$ cat config.mk
export PLATFORM = ihp-sg13g2
export DESIGN_NAME = stream_rr_arbiter
export DESIGN_NICKNAME = d
export VERILOG_FILES = /design/src/rtl/stream_rr_arbiter.sv
export SDC_FILE = /design/constraint.sdc
export NUM_CORES = 1
export LEC_CHECK = 0
export ABC_CLOCK_PERIOD_IN_PS = 1560
export BUFFER_PORTS_ARGS = -buffer_cell sg13g2_buf_2
export CORE_MARGIN = 20
export CORE_UTILIZATION = 50
export DETAILED_ROUTE_END_ITERATION = 10
export GPL_TIMING_DRIVEN = 0
export PLACE_DENSITY = 0.91
export SYNTH_ARGS = -nofsm -noshare
export SYNTH_HDL_FRONTEND = slang
export SYNTH_SLANG_ARGS = --single-unit
$ cat constraint.sdc
create_clock -name i_clk -period 1.56 [get_ports i_clk]
set_input_delay 0 -clock i_clk [delete_from_list [all_inputs] [get_ports i_clk]]
set_output_delay 0 -clock i_clk [all_outputs]
set_load 0.05 [all_outputs]
$ cat src/rtl/stream_rr_arbiter.sv
// stream_rr_arbiter: N-channel valid/ready merge onto one registered stream,
// round-robin or fixed-priority selection with optional packet locking.
module stream_rr_arbiter #(
    parameter int N        = 4,
    parameter int W        = 32,
    parameter int MODE     = 0,
    parameter int LOCK_PKT = 1,
    localparam int IW      = $clog2(N)
) (
    input  logic           i_clk,
    input  logic           i_rst,
    input  logic [N-1:0]   i_valid,
    input  logic [N*W-1:0] i_data,
    input  logic [N-1:0]   i_last,
    output logic [N-1:0]   o_ready,
    output logic           o_valid,
    output logic [W-1:0]   o_data,
    output logic           o_last,
    output logic [IW-1:0]  o_src,
    input  logic           i_ready
);
    typedef enum logic {IDLE, LOCKED} state_t;

    state_t        state_q, state_d;
    logic [IW-1:0] owner_q, owner_d;
    logic [IW-1:0] ptr_q;
    logic [IW-1:0] sel, k;
    logic          found, load, accept, sel_last;
    logic [W-1:0]  sel_data;

    // No grants while reset is held, even though o_valid is already low.
    assign load   = !i_rst && (!o_valid || i_ready);
    assign accept = load && found;

    always_comb begin
        found = 1'b0;
        sel   = '0;
        k     = '0;
        if (state_q == LOCKED) begin
            found = i_valid[owner_q];
            sel   = owner_q;
        end else if (MODE == 1) begin
            for (int i = N - 1; i >= 0; i--) begin
                k = IW'(i);
                if (i_valid[k]) begin
                    found = 1'b1;
                    sel   = k;
                end
            end
        end else begin
            // Walk backwards so the smallest offset from ptr wins.
            for (int i = N - 1; i >= 0; i--) begin
                k = IW'((int'(ptr_q) + i) % N);
                if (i_valid[k]) begin
                    found = 1'b1;
                    sel   = k;
                end
            end
        end
    end

    always_comb begin
        sel_data = '0;
        sel_last = 1'b0;
        o_ready  = '0;
        for (int i = 0; i < N; i++) begin
            if (IW'(i) == sel) begin
                sel_data = i_data[i*W +: W];
                sel_last = i_last[i];
            end
        end
        if (accept) begin
            o_ready[sel] = 1'b1;
        end
    end

    always_comb begin
        state_d = state_q;
        owner_d = owner_q;
        if (LOCK_PKT != 0 && accept) begin
            state_d = sel_last ? IDLE : LOCKED;
            owner_d = sel;
        end
    end

    always_ff @(posedge i_clk) begin
        if (i_rst) begin
            state_q <= IDLE;
            owner_q <= '0;
            ptr_q   <= '0;
            o_valid <= 1'b0;
            o_data  <= '0;
            o_last  <= 1'b0;
            o_src   <= '0;
        end else begin
            state_q <= state_d;
            owner_q <= owner_d;
            if (accept) begin
                ptr_q <= (sel == IW'(N - 1)) ? '0 : sel + 1'b1;
            end
            if (load) begin
                o_valid <= found;
                if (found) begin
                    o_data <= sel_data;
                    o_last <= sel_last;
                    o_src  <= sel;
                end
            end
        end
    end
endmodule

# Word-level counts from Yosys, hierarchy flattened
# Cells that the tools add are included.
# op_classes
n_addsub,4
magnitude_cmp,7
n_eq_ne,4
n_mux,33
reduce_logical,8
# op_table
operator,count
$mux 32,4
$lt 2x3->1 const B,6
$mux 1,16
$mux 2,6
$bmux 1 s2,5
$add 2x1->2 const B,2
$add 2x2->2 const B,2
$eq 2x2->1 const A,2
$mux 4,1
$logic_and 1x1->1,3
$demux 1 s2,1
$eq 1x2->1 const A,1
$eq 2x2->1 const B,1
$ge 2x1->1 const B,1
$logic_not 1->1,2
$logic_not 2->1,1
$reduce_and 2->1,1
$logic_or 1x1->1,1
# totals
register_bits,41
elab_cells,63

# Longest topological paths before layout
# Gate-level depths: netlist of run 1.
# depth
word_depth,14
ltp_mapped,10
ltp_nobuf,6

# Least setup slack after synthesis of run 1
# Ideal clock, no wire load.
# synth_path
path_type,reg2reg
start,register o_src[0] (netlist name)
end,register o_data[0]
t_arrival_ns,1.260
setup_slack_ns,0.180
stages_incl_launch_ff,10
n_path_buf,3
period_less_slack_ns,1.380
cell_sequence,dfrbpq_1 mux4_1 mux2_2 and2_1 buf_4 nor2_2 buf_4 buf_8 nand2_1 nand3_1
# synth_lines
item,line_no,source
to (signal assigned),104,o_data <= sel_data;
to (decl),17,"output logic [W-1:0] o_data,"

# Worst setup path after layout of run 1
# layout_path
start,register ptr_q[0]
end,register o_data[16]
# layout_between
elab_chain_cells,13
word_cells_on_any_way,30
cone_classes,add/sub (3); eq/ne (3); mux (22); reduce/logical (2)
# layout_lines
item,line_no,source
from (decl),26,logic [IW-1:0] ptr_q;
from (signal assigned),99,ptr_q <= (sel == IW'(N - 1)) ? '0 : sel + 1'b1;
$add 2x2->2,53,k = IW'((int'(ptr_q) + i) % N);
$bmux 1 s2,54,if (i_valid[k]) begin
$mux 1 (implied by the code),54,
$mux 2 (4 in series),54,
$mux 2,39,if (state_q == LOCKED) begin
$logic_not 2->1,67,if (IW'(i) == sel) begin
$mux 32 (4 in series),67,
# Several ways; a longest one is shown, not always the timed one. The select of a mux whose other input is x is not followed.
# A chain may end at the register's enable or synchronous reset.

==> impl_results.md, run 1 <==
- Status: complete, but fails checks
- Failing checks: negative setup slack
- I/O pins: 179
- XOR/XNOR share of the synthesized area: 0
- Sum Neg Setup Slack: -7.68 ps
- Main combinational cell family by area after synthesis: simple AND/OR/NAND/NOR gates
- Routed len/inst: between 20 and 30 um
- Fmax: 638 MHz
- Clk Latency, worst-skew pair: 240 ps
- Most frequent cells in the layout: 188 x buf_2, 76 x inv_1, 65 x o21ai_1
- Layout Nets: 896
- Die Width: 151 um
- Peak VDD IR: about 9100 uV
- Global-route wire length before repair: 29700 um
- # setup viols final: 1
- Largest net degree at the start of global routing: 9
- Required time of the worst setup path: about 1700 ps
- Die Y: about 150 um
- Power per cell area: around 730 mW/mm^2
- Die Footprint: around 0.023 mm^2
- Post-route design area: 0.00911 mm^2
- # diodes: 0
- Dpl hpwl: about 16000 um
- Filler cells: 471
- Clock sink total: 39
- Clock tree root driver cell: buf_4
- Fin. max-slew vios: 0
- Port-buffer cells: around 180
- CP arrival: 1650 ps
- Clock slew at reported path FFs: 50 ps
- LEAKAGE: around 250 nW
- Max-fanout violation count: 0
- Critical path class: register to register
- Post-Syn Area: 0.00613 mm^2
- Vias in the first global route: ~4.3k
- Via Count: 4550
- Share of layout cells above drive strength 1: 0.341
- Total gr overflow: 0
- # Max-Cap Violations: 0
- DRC viols: 0
- Worst reg2reg path startpoint: ptr_q[0]
- Routed Antenna Nets: 0
- Hold path depth: 4
- Hold Crit Class: primary input to register
- Initial Util: 0.525
- Syn Area/Cell: 13.1 um^2
- Final count of hold timing violations: 0
- Hold_sp: i_rst
- Fin cells: approximately 760
- Worst Skew: 6.81 ps
- Initial antenna violation count: 0
- CTS tree: done
- Startpoint types: register
- DP Area: 0.00826 mm^2
- Gr usage total: 0.119
- Compound-Gate Fraction of Synth Area: 0.221
- RSZ-0062 raised after global routing: true
- Setup crit end kind: register
- Initial drt markers: slightly above 400
- Sequential area share after synthesis: 0.311
- Worst-margin pin slew: 228 ps
- Routability cong.: just under 0.6
- Hold slack final: 45.1 ps
- Pre-antenna DRT Iters: 4
- Yosys warnings: 1
- Top_reg_cell synth: dfrbpq_1
- Area occupied by multi-input gates: 0.00322 mm^2
- Routed wire length: 21000 um
- Clock Tree Buf Depth: 2
- Tap Count: 0
- Commonest non-fill, non-tap cell in the layout: buf_2
- Core area: approximately 0.012 mm^2
- Slew Limit Headroom: 0.909
- TritonCTS buffer count: 9
- Routed vias/inst: approximately 6
- Post-Synthesis Cells: roughly 470
- Final Critical Period: 1570 ps
- R2r setup slk: -8 ps
- FF+latch area: 0.00191 mm^2
- Count of different cell masters after synthesis: 32
- Simple-Gate Fraction of Synth Area: 0.251
- CP Max Fanout: 8
- Hold endpoint: o_src[1]
- Reg2Reg Depth: 9
- FP Rows: 28
- H-tree level count: 3
- P&R area growth vs syn: 48.5%
- Mux cell area share after synthesis: 0.0509
- Reg-to-Reg End: o_data[16]
- Final Cycle Share: 1.00
- Synth Register Bits: 39
- Placed instance count: 718
- Setup WS post-layout: -7.68 ps
## worst max-delay path, stage by stage, from the launching register on
cell and delay [ps]:
dfrbpq_2 230, inv_1 60, a21o_1 130, a221oi_1 200
buf_4 180, buf_8 80, buf_16 70, mux2_1 180
mux2_1 150, a221oi_1 150
## area by class of cell
type	instances	share of cell area
timing repair buffer	239	0.272
clock buffer	9	0.0143
inverter	75	0.0448
multi-input combinational	310	0.353
clock inverter	1	0.000597
tie	39	0.0311
sequential	39	0.210
buffer	44	0.0741
## kinds of logic (layout without fill, tap and decap cells)
family	count (synthesis)	in the layout
and+or+nand+nor	154	154
AOI/OAI and AO/OA	140	140
buffers and inverters	119	368
DFF	39	39
muxes	16	16
other	1	39
## state kept, by name (all words and copies together), names as in the netlist
register / flops
o_valid: 1
ptr_q: 2
o_last: 1
o_data: 32
o_src: 2
state_q: 1
## worst max-delay path by stage
stage | start | to | depth (start not counted)
finish | ptr_q[0] | o_data[16] | 9
global route | ptr_q[0] | o_ready[0] | 11
CTS | o_src[0] | o_ready[1] | 10
detailed placement | state_q | o_data[13] | 13
global placement | ptr_q[1] | o_data[21] | 9
floorplan | o_src[0] | o_data[0] | 9
## Yosys cell counts, types with 4 or more instances
cell type   n  area share
dfrbpq_1   39        0.31
and2_1      7       0.010
a221oi_1    9       0.021
nand2_1    32       0.038
a21oi_1    57       0.084
buf_1      10       0.012
nor2b_1     5      0.0074
a21o_1      7       0.014
nor2_1     13       0.015
buf_8      12       0.046
mux2_1     14       0.041
buf_2      13       0.019
o21ai_1    65       0.096
nand3_1    28       0.041
inv_1      75       0.067
nand2b_1    4      0.0059
buf_4       9       0.021
and3_1     52        0.11
## stage by stage
step / utilization / setup slack (ps) / power (mW)
floorplan: - / 180 / 4.53
global placement: 0.684 / 211 / 5.33
detailed placement: 0.707 / -308 / 5.60
CTS: 0.750 / 2.21 / 6.27
global route: 0.780 / -74.8 / 6.95
finish: 0.780 / -7.68 / 6.66
## report_power, final
group          internal [mW]  switching (mW)
logic                   1.81            2.26
clock network          0.214           0.249
registers               1.98           0.159
total                   4.00            2.67
## per-layer routing
layer   up-vias  wire (um)  GRT usage
Metal5        -         20          0
Metal4        4       2250    0.00929
Metal3      326       8120      0.168
Metal2     2074      10600      0.319
Metal1     2146          -          -
## what timing repair did
item,CTS,global route
endpoints found under the setup margin,38,38
setup buffers,6,14
hold buffers,8,0
pin swaps,6,16
hold endpoints to repair,10,0
gates resized for setup,39,37
No activity file was read; power rests on OpenSTA's default activity.
==> inputs of run 2 (changes only) <==
--- a/config.mk
+++ b/config.mk
@@ -7,9 +7,13 @@
 export LEC_CHECK = 0
 export ABC_CLOCK_PERIOD_IN_PS = 1560
 export BUFFER_PORTS_ARGS = -buffer_cell sg13g2_buf_2
+export CELL_PAD_IN_SITES_DETAIL_PLACEMENT = 1
+export CELL_PAD_IN_SITES_GLOBAL_PLACEMENT = 1
 export CORE_MARGIN = 20
-export CORE_UTILIZATION = 50
+export CORE_UTILIZATION = 36
+export CTS_BUF_LIST = sg13g2_buf_8
 export DETAILED_ROUTE_END_ITERATION = 10
+export GPL_ROUTABILITY_DRIVEN = 0
 export GPL_TIMING_DRIVEN = 0
 export PLACE_DENSITY = 0.91
 export SYNTH_ARGS = -nofsm -noshare
==> run 2 against run 1 <==
Utilization is 22 points lower. Critical endpoint is now o_data[8]. Clock power is 54% higher. Critical path depth is 1 higher. The flow now finishes without violations. Clock skew is 3.8 ps lower. Setup slack better by 61 ps. Highest routed layer is now Metal4. Register-to-register slack better by 60 ps. Sequential cell count stayed put. Via count is 5.9% lower.
==> impl_results.md, run 2 (synthesis gave the netlist of run 1 again) <==
- Status: finished, final reports clean (was complete, but fails checks)
- Routed vias/inst: 5.78 (was 6.02)
- Top reg by flops: o_data (unchanged)
- Routed Antenna Nets: 0 (unchanged)
- Gr usage total: 0.103 (was 0.119)
- Post-route design area: 0.00901 mm^2 (was 0.00911 mm^2)
- Initial Util: 0.378 (was 0.525)
- Sum Neg Setup Slack: 0 ps (was -7.68 ps)
- Core area: 0.0162 mm^2 (was 0.0117 mm^2)
- Hold_sp: i_data[113] (was i_rst)
- H-tree level count: 3 (unchanged)
- Share of layout cells above drive strength 1: 0.345 (was 0.341)
- Peak VDD IR: 13500 uV (was 9110 uV)
- Die Width: 171 um (was 151 um)
- Clk Latency, worst-skew pair: 170 ps (was 240 ps)
- Largest net degree at the start of global routing: 9 (unchanged)
- # diodes: 0 (unchanged)
- Worst-margin pin slew: 202 ps (was 228 ps)
- Routed len/inst: 30.7 um (was 27.8 um)
- Largest regs: o_data: 32 flops, o_src: 2 flops, ptr_q: 2 flops (unchanged)
- Reg-to-Reg End: o_data[8] (was o_data[16])
- Crit path from: o_src[0] (was ptr_q[0])
- R2r setup slk: 50 ps (was -8 ps)
- CTS tree: done (unchanged)
- Total gr overflow: 0 (unchanged)
- DRC viols: 0 (unchanged)
- Hold path depth: 3 (was 4)
- Commonest non-fill, non-tap cell in the layout: buf_2 (unchanged)
- Via Count: 4282 (was 4550)
- Worst reg2reg path startpoint: o_src[0] (was ptr_q[0])
- Clock tree root driver cell: buf_8 (was buf_4)
- Hold endpoint: o_data[17] (was o_src[1])
- Initial antenna violation count: 0 (unchanged)
- Critical path class: register to register (unchanged)
- Critical path buffer and inverter count: 4 (unchanged)
- Die Footprint: 0.0291 mm^2 (was 0.0227 mm^2)
- Max reg flops: 32 (unchanged)
- Slew Limit Headroom: 0.919 (was 0.909)
- Tot Pwr: 6.85 mW (was 6.66 mW)
- Vias in the first global route: 4304 (was 4257)
- Worst Skew: 3.04 ps (was 6.81 ps)
- Filler cells: 1229 (was 471)
- Slowest cell on crit path: mux4_1 (was dfrbpq_2)
- Dpl hpwl: 18600 um (was 16400 um)
- # Max-Cap Violations: 0 (unchanged)
- Crit-path cells: mux4_1 -> mux2_2 -> and3_2 -> nor2b_2 -> buf_1 -> buf_1 -> buf_1 -> buf_8 -> o21ai_1 -> nand3_1 (was inv_1 -> a21o_1 -> a221oi_1 -> buf_4 -> buf_8 -> buf_16 -> mux2_1 -> mux2_1 -> a221oi_1)
- Fin cells: 741 (was 756)
- Required time of the worst setup path: 1610 ps (was 1650 ps)
- Clock Tree Buf Depth: 2 (unchanged)
- Tap Count: 0 (unchanged)
- Routed wire length: 22800 um (was 21000 um)
- # setup viols final: 0 (was 1)
- FP Rows: 33 (was 28)
- Placed instance count: 718 (unchanged)
- Fmax: 664 MHz (was 638 MHz)
- Final Cycle Share: 0.966 (was 1.00)
- CP arrival: 1550 ps (was 1650 ps)
- Layout Nets: 881 (was 896)
- Crit-path most repeated cell: buf_1
- Initial drt markers: 228 (was 403)
- Startpoint types: register (unchanged)
- Port-buffer cells: 175 (unchanged)
- Global-route wire length before repair: 32600 um (was 29700 um)
- Clock slew at reported path FFs: 30 ps (was 50 ps)
- CP Max Fanout: 8 (unchanged)
- Setup crit end kind: register (unchanged)
- Final Critical Period: 1510 ps (was 1570 ps)
- Reg2Reg Depth: 10 (was 9)
- TritonCTS buffer count: 9 (unchanged)
- P&R area growth vs syn: 46.8% (was 48.5%)
- Largest delay contributor family on the critical path: buffers and inverters (was compound AO/OA/AOI/OAI gates)
- Final count of hold timing violations: 0 (unchanged)
- DP Area: 0.00826 mm^2 (unchanged)
- Fin. max-slew vios: 0 (unchanged)
- Hold Crit Class: primary input to register (unchanged)
- Pre-antenna DRT Iters: 4 (unchanged)
- Max-fanout violation count: 0 (unchanged)
- Clock sink total: 39 (unchanged)
- LEAKAGE: 432 nW (was 251 nW)
- Worst stage delay on the critical path: 200 ps (was 230 ps)
- Power per cell area: 761 mW/mm^2 (was 732 mW/mm^2)
- Most frequent cells in the layout: 187 x buf_2, 76 x inv_1, 65 x o21ai_1 (was 188 x buf_2, 76 x inv_1, 65 x o21ai_1)
- Die Y: 171 um (was 151 um)
- I/O pins: 179 (unchanged)
==> run 2: changes by cell type in the layout (fill, tap and decap cells not counted), moves of 6 or more <==
cell           delta
buf_8            +11
dlygate4sd3_1     -6
buf_1             -7
buf_4            -11
==> run 2: final cells by class <==
cell class	instances	area (um^2)	area share
flip-flops and latches	39	1910	0.212
plain buffers	43	686	0.0761
inverters	75	408	0.0453
tie cells	39	283	0.0314
multi-input cells	310	3220	0.358
repair buffers	225	2280	0.253
clock buffers	9	212	0.0236
clock inverters	1	5.44	0.000604
==> run 2: metal layers <==
layer | global-route usage | wire (um)
Metal5 | 0 | 0
Metal4 | 0.00411 | 1420
Metal3 | 0.141 | 8990
Metal2 | 0.282 | 12400
==> run 2: worst max path at each step <==
stage	endpoint	slack (ps)	cells after the start
after floorplan	o_data[0]	180	9
after global placement	o_data[20]	210	9
after detailed placement	o_data[3]	-320	13
after CTS	o_ready[1]	3	10
after global routing	o_data[18]	-10	10
final	o_data[8]	50	10
==> run 2: tightest hold or removal path, cell delays in order <==
cell	delay, ps
buf_2	60
inv_1	30
a221oi_1	70
==> run 2: timing repair <==
| action | in CTS | in global routing |
|---|---|---|
| endpoints found under the setup margin | 38 | 36 |
| cloned | 0 | 0 |
| setup buffers | 5 | 8 |
| endpoints found under the hold margin | 2 | 0 |
| gates resized for setup | 42 | 30 |
| pin swaps | 1 | 17 |
| hold buffers | 2 | 0 |
==> run 2: power breakdown <==
part	switching (mW)	internal (mW)
Sequential	0.157	1.98
Combinational	2.24	1.75
Clock	0.289	0.426
Total	2.69	4.16
==> run 2: stage by stage <==
stage / utilization / worst slack (ps) / hold slack [ps]
2_1_floorplan: - / 180 / 98.8
3_3_place_gp: 0.493 / 207 / 181
3_5_place_dp: 0.509 / -321 / 182
4_1_cts: 0.537 / 3.02 / 7.75
5_1_grt: 0.555 / -13.4 / 7.84
6_report: 0.555 / 52.9 / 18.2
==> inputs of run 3 (changes only) <==
--- a/config.mk
+++ b/config.mk
@@ -5,7 +5,7 @@
 export SDC_FILE = /design/constraint.sdc
 export NUM_CORES = 1
 export LEC_CHECK = 0
-export ABC_CLOCK_PERIOD_IN_PS = 1560
+export ABC_CLOCK_PERIOD_IN_PS = 1400
 export BUFFER_PORTS_ARGS = -buffer_cell sg13g2_buf_2
 export CELL_PAD_IN_SITES_DETAIL_PLACEMENT = 1
 export CELL_PAD_IN_SITES_GLOBAL_PLACEMENT = 1
@@ -16,6 +16,7 @@
 export GPL_ROUTABILITY_DRIVEN = 0
 export GPL_TIMING_DRIVEN = 0
 export PLACE_DENSITY = 0.91
+export SKIP_CTS_REPAIR_TIMING = 1
 export SYNTH_ARGS = -nofsm -noshare
 export SYNTH_HDL_FRONTEND = slang
 export SYNTH_SLANG_ARGS = --single-unit
==> constraint.sdc (replaced) <==
create_clock -name i_clk -period 1.4 [get_ports i_clk]
set_input_delay 0 -clock i_clk [delete_from_list [all_inputs] [get_ports i_clk]]
set_output_delay 0 -clock i_clk [all_outputs]
set_load 0.05 [all_outputs]
==> run 3 against run 2 <==
Clock skew up 3.4 ps. The run now ends with negative setup slack unresolved. Setup slack worse by 160 ps. Non-clock buffer count up 12. Clock power up 13%. Critical path type is now register to primary output. Largest power group unchanged. Cell area up 3.2%. Utilization up 1.8 points. Wire length up 6.1%. Sequential cell count unchanged. Highest routed layer is now Metal5. Hold slack worse by 3.1 ps.
==> impl_results.md, run 3 (synthesis gave the netlist of run 1 again) <==
- WL Metal2: 13300 um (was 12400 um)
- Largest regs: o_data: 32 flops, o_src: 2 flops, ptr_q: 2 flops (unchanged)
- # setup viols final: 33 (was 0)
- Status: complete, but fails checks (was finished, final reports clean)
- Global-route wire length before repair: 32200 um (was 32600 um)
- Largest net degree at the start of global routing: 9 (unchanged)
- FP Rows: 33 (unchanged)
- Worst Skew: 6.40 ps (was 3.04 ps)
- Power per cell area: 860 mW/mm^2 (was 761 mW/mm^2)
- Final Critical Period: 1510 ps
- I/O pins: 179 (unchanged)
- Hold Crit Class: primary input to register (unchanged)
- Worst stage delay on the critical path: 200 ps (about the same)
- Psw: 3.14 mW (was 2.69 mW)
- Pint: 4.85 mW (was 4.16 mW)
- Total gr overflow: 0 (unchanged)
- Slowest cell on crit path: mux4_1 (unchanged)
- Initial antenna violation count: 0 (unchanged)
- Fin cells: 753 (was 741)
- # Max-Cap Violations: 0 (unchanged)
- # diodes: 0 (unchanged)
- Required time of the worst setup path: 1400 ps (was 1610 ps)
- Share of layout cells above drive strength 1: 0.357 (was 0.345)
- LEAKAGE: 417 nW (was 432 nW)
- Clock sink total: 39 (unchanged)
- Fin. max-slew vios: 0 (unchanged)
- Layout Nets: 893 (was 881)
- Tap Count: 0 (unchanged)
- Top reg by flops: o_data (unchanged)
- TritonCTS buffer count: 9 (unchanged)
- Largest delay contributor family on the critical path: simple AND/OR/NAND/NOR gates (was buffers and inverters)
- Most frequent cells in the layout: 190 x buf_2, 76 x inv_1, 65 x o21ai_1 (was 187 x buf_2, 76 x inv_1, 65 x o21ai_1)
- Metal4 Wirelength: 1300 um (was 1420 um)
- Comb pwr share: 0.599 (was 0.584)
- H-tree level count: 3 (unchanged)
- Crit-path cells: mux4_1 -> mux2_2 -> and3_2 -> nor2b_2 -> buf_8 -> buf_16 -> buf_16 -> buf_16 -> and2_2 -> buf_8 (was mux4_1 -> mux2_2 -> and3_2 -> nor2b_2 -> buf_1 -> buf_1 -> buf_1 -> buf_8 -> o21ai_1 -> nand3_1)
- Startpoint types: register (unchanged)
- Filler cells: 1216 (was 1229)
- Metal3 WL post-DR: 9520 um (was 8990 um)
- Routed wire length: 24200 um (was 22800 um)
- Critical path class: register to primary output (was register to register)
- Setup WS post-layout: -110 ps (was 52.9 ps)
- Core area: 0.0162 mm^2 (unchanged)
- Slew Limit Headroom: 0.903 (was 0.919)
- P&R area growth vs syn: 51.5% (was 46.8%)
- Clk Latency, worst-skew pair: 180 ps (was 170 ps)
- Clk pwr share: 0.101 (was 0.104)
- Max reg flops: 32 (unchanged)
- Peak VDD IR: 8930 uV (was 13500 uV)
- Power share of the sequential group: 0.300 (was 0.312)
- Die Width: 171 um (unchanged)
- Final count of hold timing violations: 0 (unchanged)
- Die Footprint: 0.0291 mm^2 (unchanged)
- Clock Tree Buf Depth: 2 (unchanged)
- CP Max Fanout: 4 (was 8)
- Switching part of the total: 0.393 (about the same)
- Clock slew at reported path FFs: 30 ps (about the same)
- Routed Antenna Nets: 0 (unchanged)
- DRC viols: 0 (unchanged)
- Initial drt markers: 280 (was 228)
- Critical path buffer and inverter count: 5 (was 4)
- Initial Util: 0.378 (unchanged)
- Port-buffer cells: 175 (unchanged)
- Max-fanout violation count: 0 (unchanged)
- Setup crit end kind: primary output (was register)
- Final Cycle Share: 1.08
- Routed len/inst: 32.1 um (was 30.7 um)
- Gr usage total: 0.101 (was 0.103)
- Tot Pwr: 7.99 mW (was 6.85 mW)
- CTS tree: done (unchanged)
- Vias in the first global route: 4282 (was 4304)
- Crit-path most repeated cell: buf_16 (was buf_1)
- Pre-antenna DRT Iters: 4 (unchanged)
- RSZ-0062 raised after global routing: true
- Via Count: 4435 (was 4282)
- Die Y: 171 um (unchanged)
- CP arrival: 1510 ps (was 1550 ps)
- Dpl hpwl: 18600 um (unchanged)
- Fmax: 662 MHz
- Placed instance count: 718 (unchanged)
- Clock tree root driver cell: buf_8 (unchanged)
- Routed vias/inst: 5.89 (was 5.78)
- Commonest non-fill, non-tap cell in the layout: buf_2 (unchanged)
- Worst-margin pin slew: 242 ps (was 202 ps)
- Failing checks: negative setup slack
==> run 3: changes by cell type in the layout (fill, tap and decap cells not counted), sizes merged <==
cell | previous run | this run
buf | 275 | 288
dlygate4sd3 | 2 | 1
==> run 3: final timing paths <==
path / from / endpoint / slack [ps] / cells after the start
setup / recovery: o_src[0] / o_ready[0] / -110 / 10
hold / removal: i_data[113] / o_data[17] / 20 / 3
setup reg to reg: ptr_q[1] / o_data[16] / -100 / 10
hold reg to reg: o_data[2] / o_data[2] / 310 / 2
==> run 3: cell type report <==
class                   count  area, um^2  area share
repair buffers            237        2480       0.267
clock buffers               9         212      0.0228
tie cells                  39         283      0.0305
clock inverters             1        5.44    0.000586
flip-flops and latches     39        1910       0.206
inverters                  75         408      0.0439
multi-input cells         310        3230       0.348
plain buffers              43         762      0.0820
==> run 3: per-stage QoR <==
| step | instance area, um^2 | setup TNS [ps] | util | setup WS, ps | hold slack, ps |
|---|---|---|---|---|---|
| after detailed placement | 8260 | -14910 | 0.509 | -481 | 182 |
| after CTS | 8480 | -16530 | 0.522 | -596 | -4.42 |
| final | 9290 | -1750 | 0.573 | -110 | 15.1 |
| after floorplan | 6410 | 0 | - | 19.9 | 98.8 |
| after global routing | 9290 | -4580 | 0.573 | -188 | 9.17 |
| after global placement | 8000 | 0 | 0.493 | 47.0 | 181 |
==> run 3: per-layer routing <==
| metal | vias to the layer above | part of all wire | global-route usage |
|---|---|---|---|
| Metal1 | 2137 | - | - |
| Metal2 | 2102 | 0.55 | 0.276 |
| Metal3 | 194 | 0.39 | 0.141 |
| Metal5 | - | 0.0017 | 0 |
| Metal4 | 2 | 0.054 | 0.00300 |
==> run 3: worst min-delay path, delay by kind of cell <==
family,cells,cell delay [ps]
AOI/OAI and AO/OA,1,70
buffers and inverters,2,90
==> run 3: power by group through the flow <==
stage	clock [mW]	combinational, mW	sequential, mW
after global placement	0	3.66	2.37
after floorplan	0	1.93	3.11
after detailed placement	0	3.93	2.39
final	0.809	4.79	2.40
after CTS	0.810	3.95	2.38
after global routing	0.855	5.06	2.43
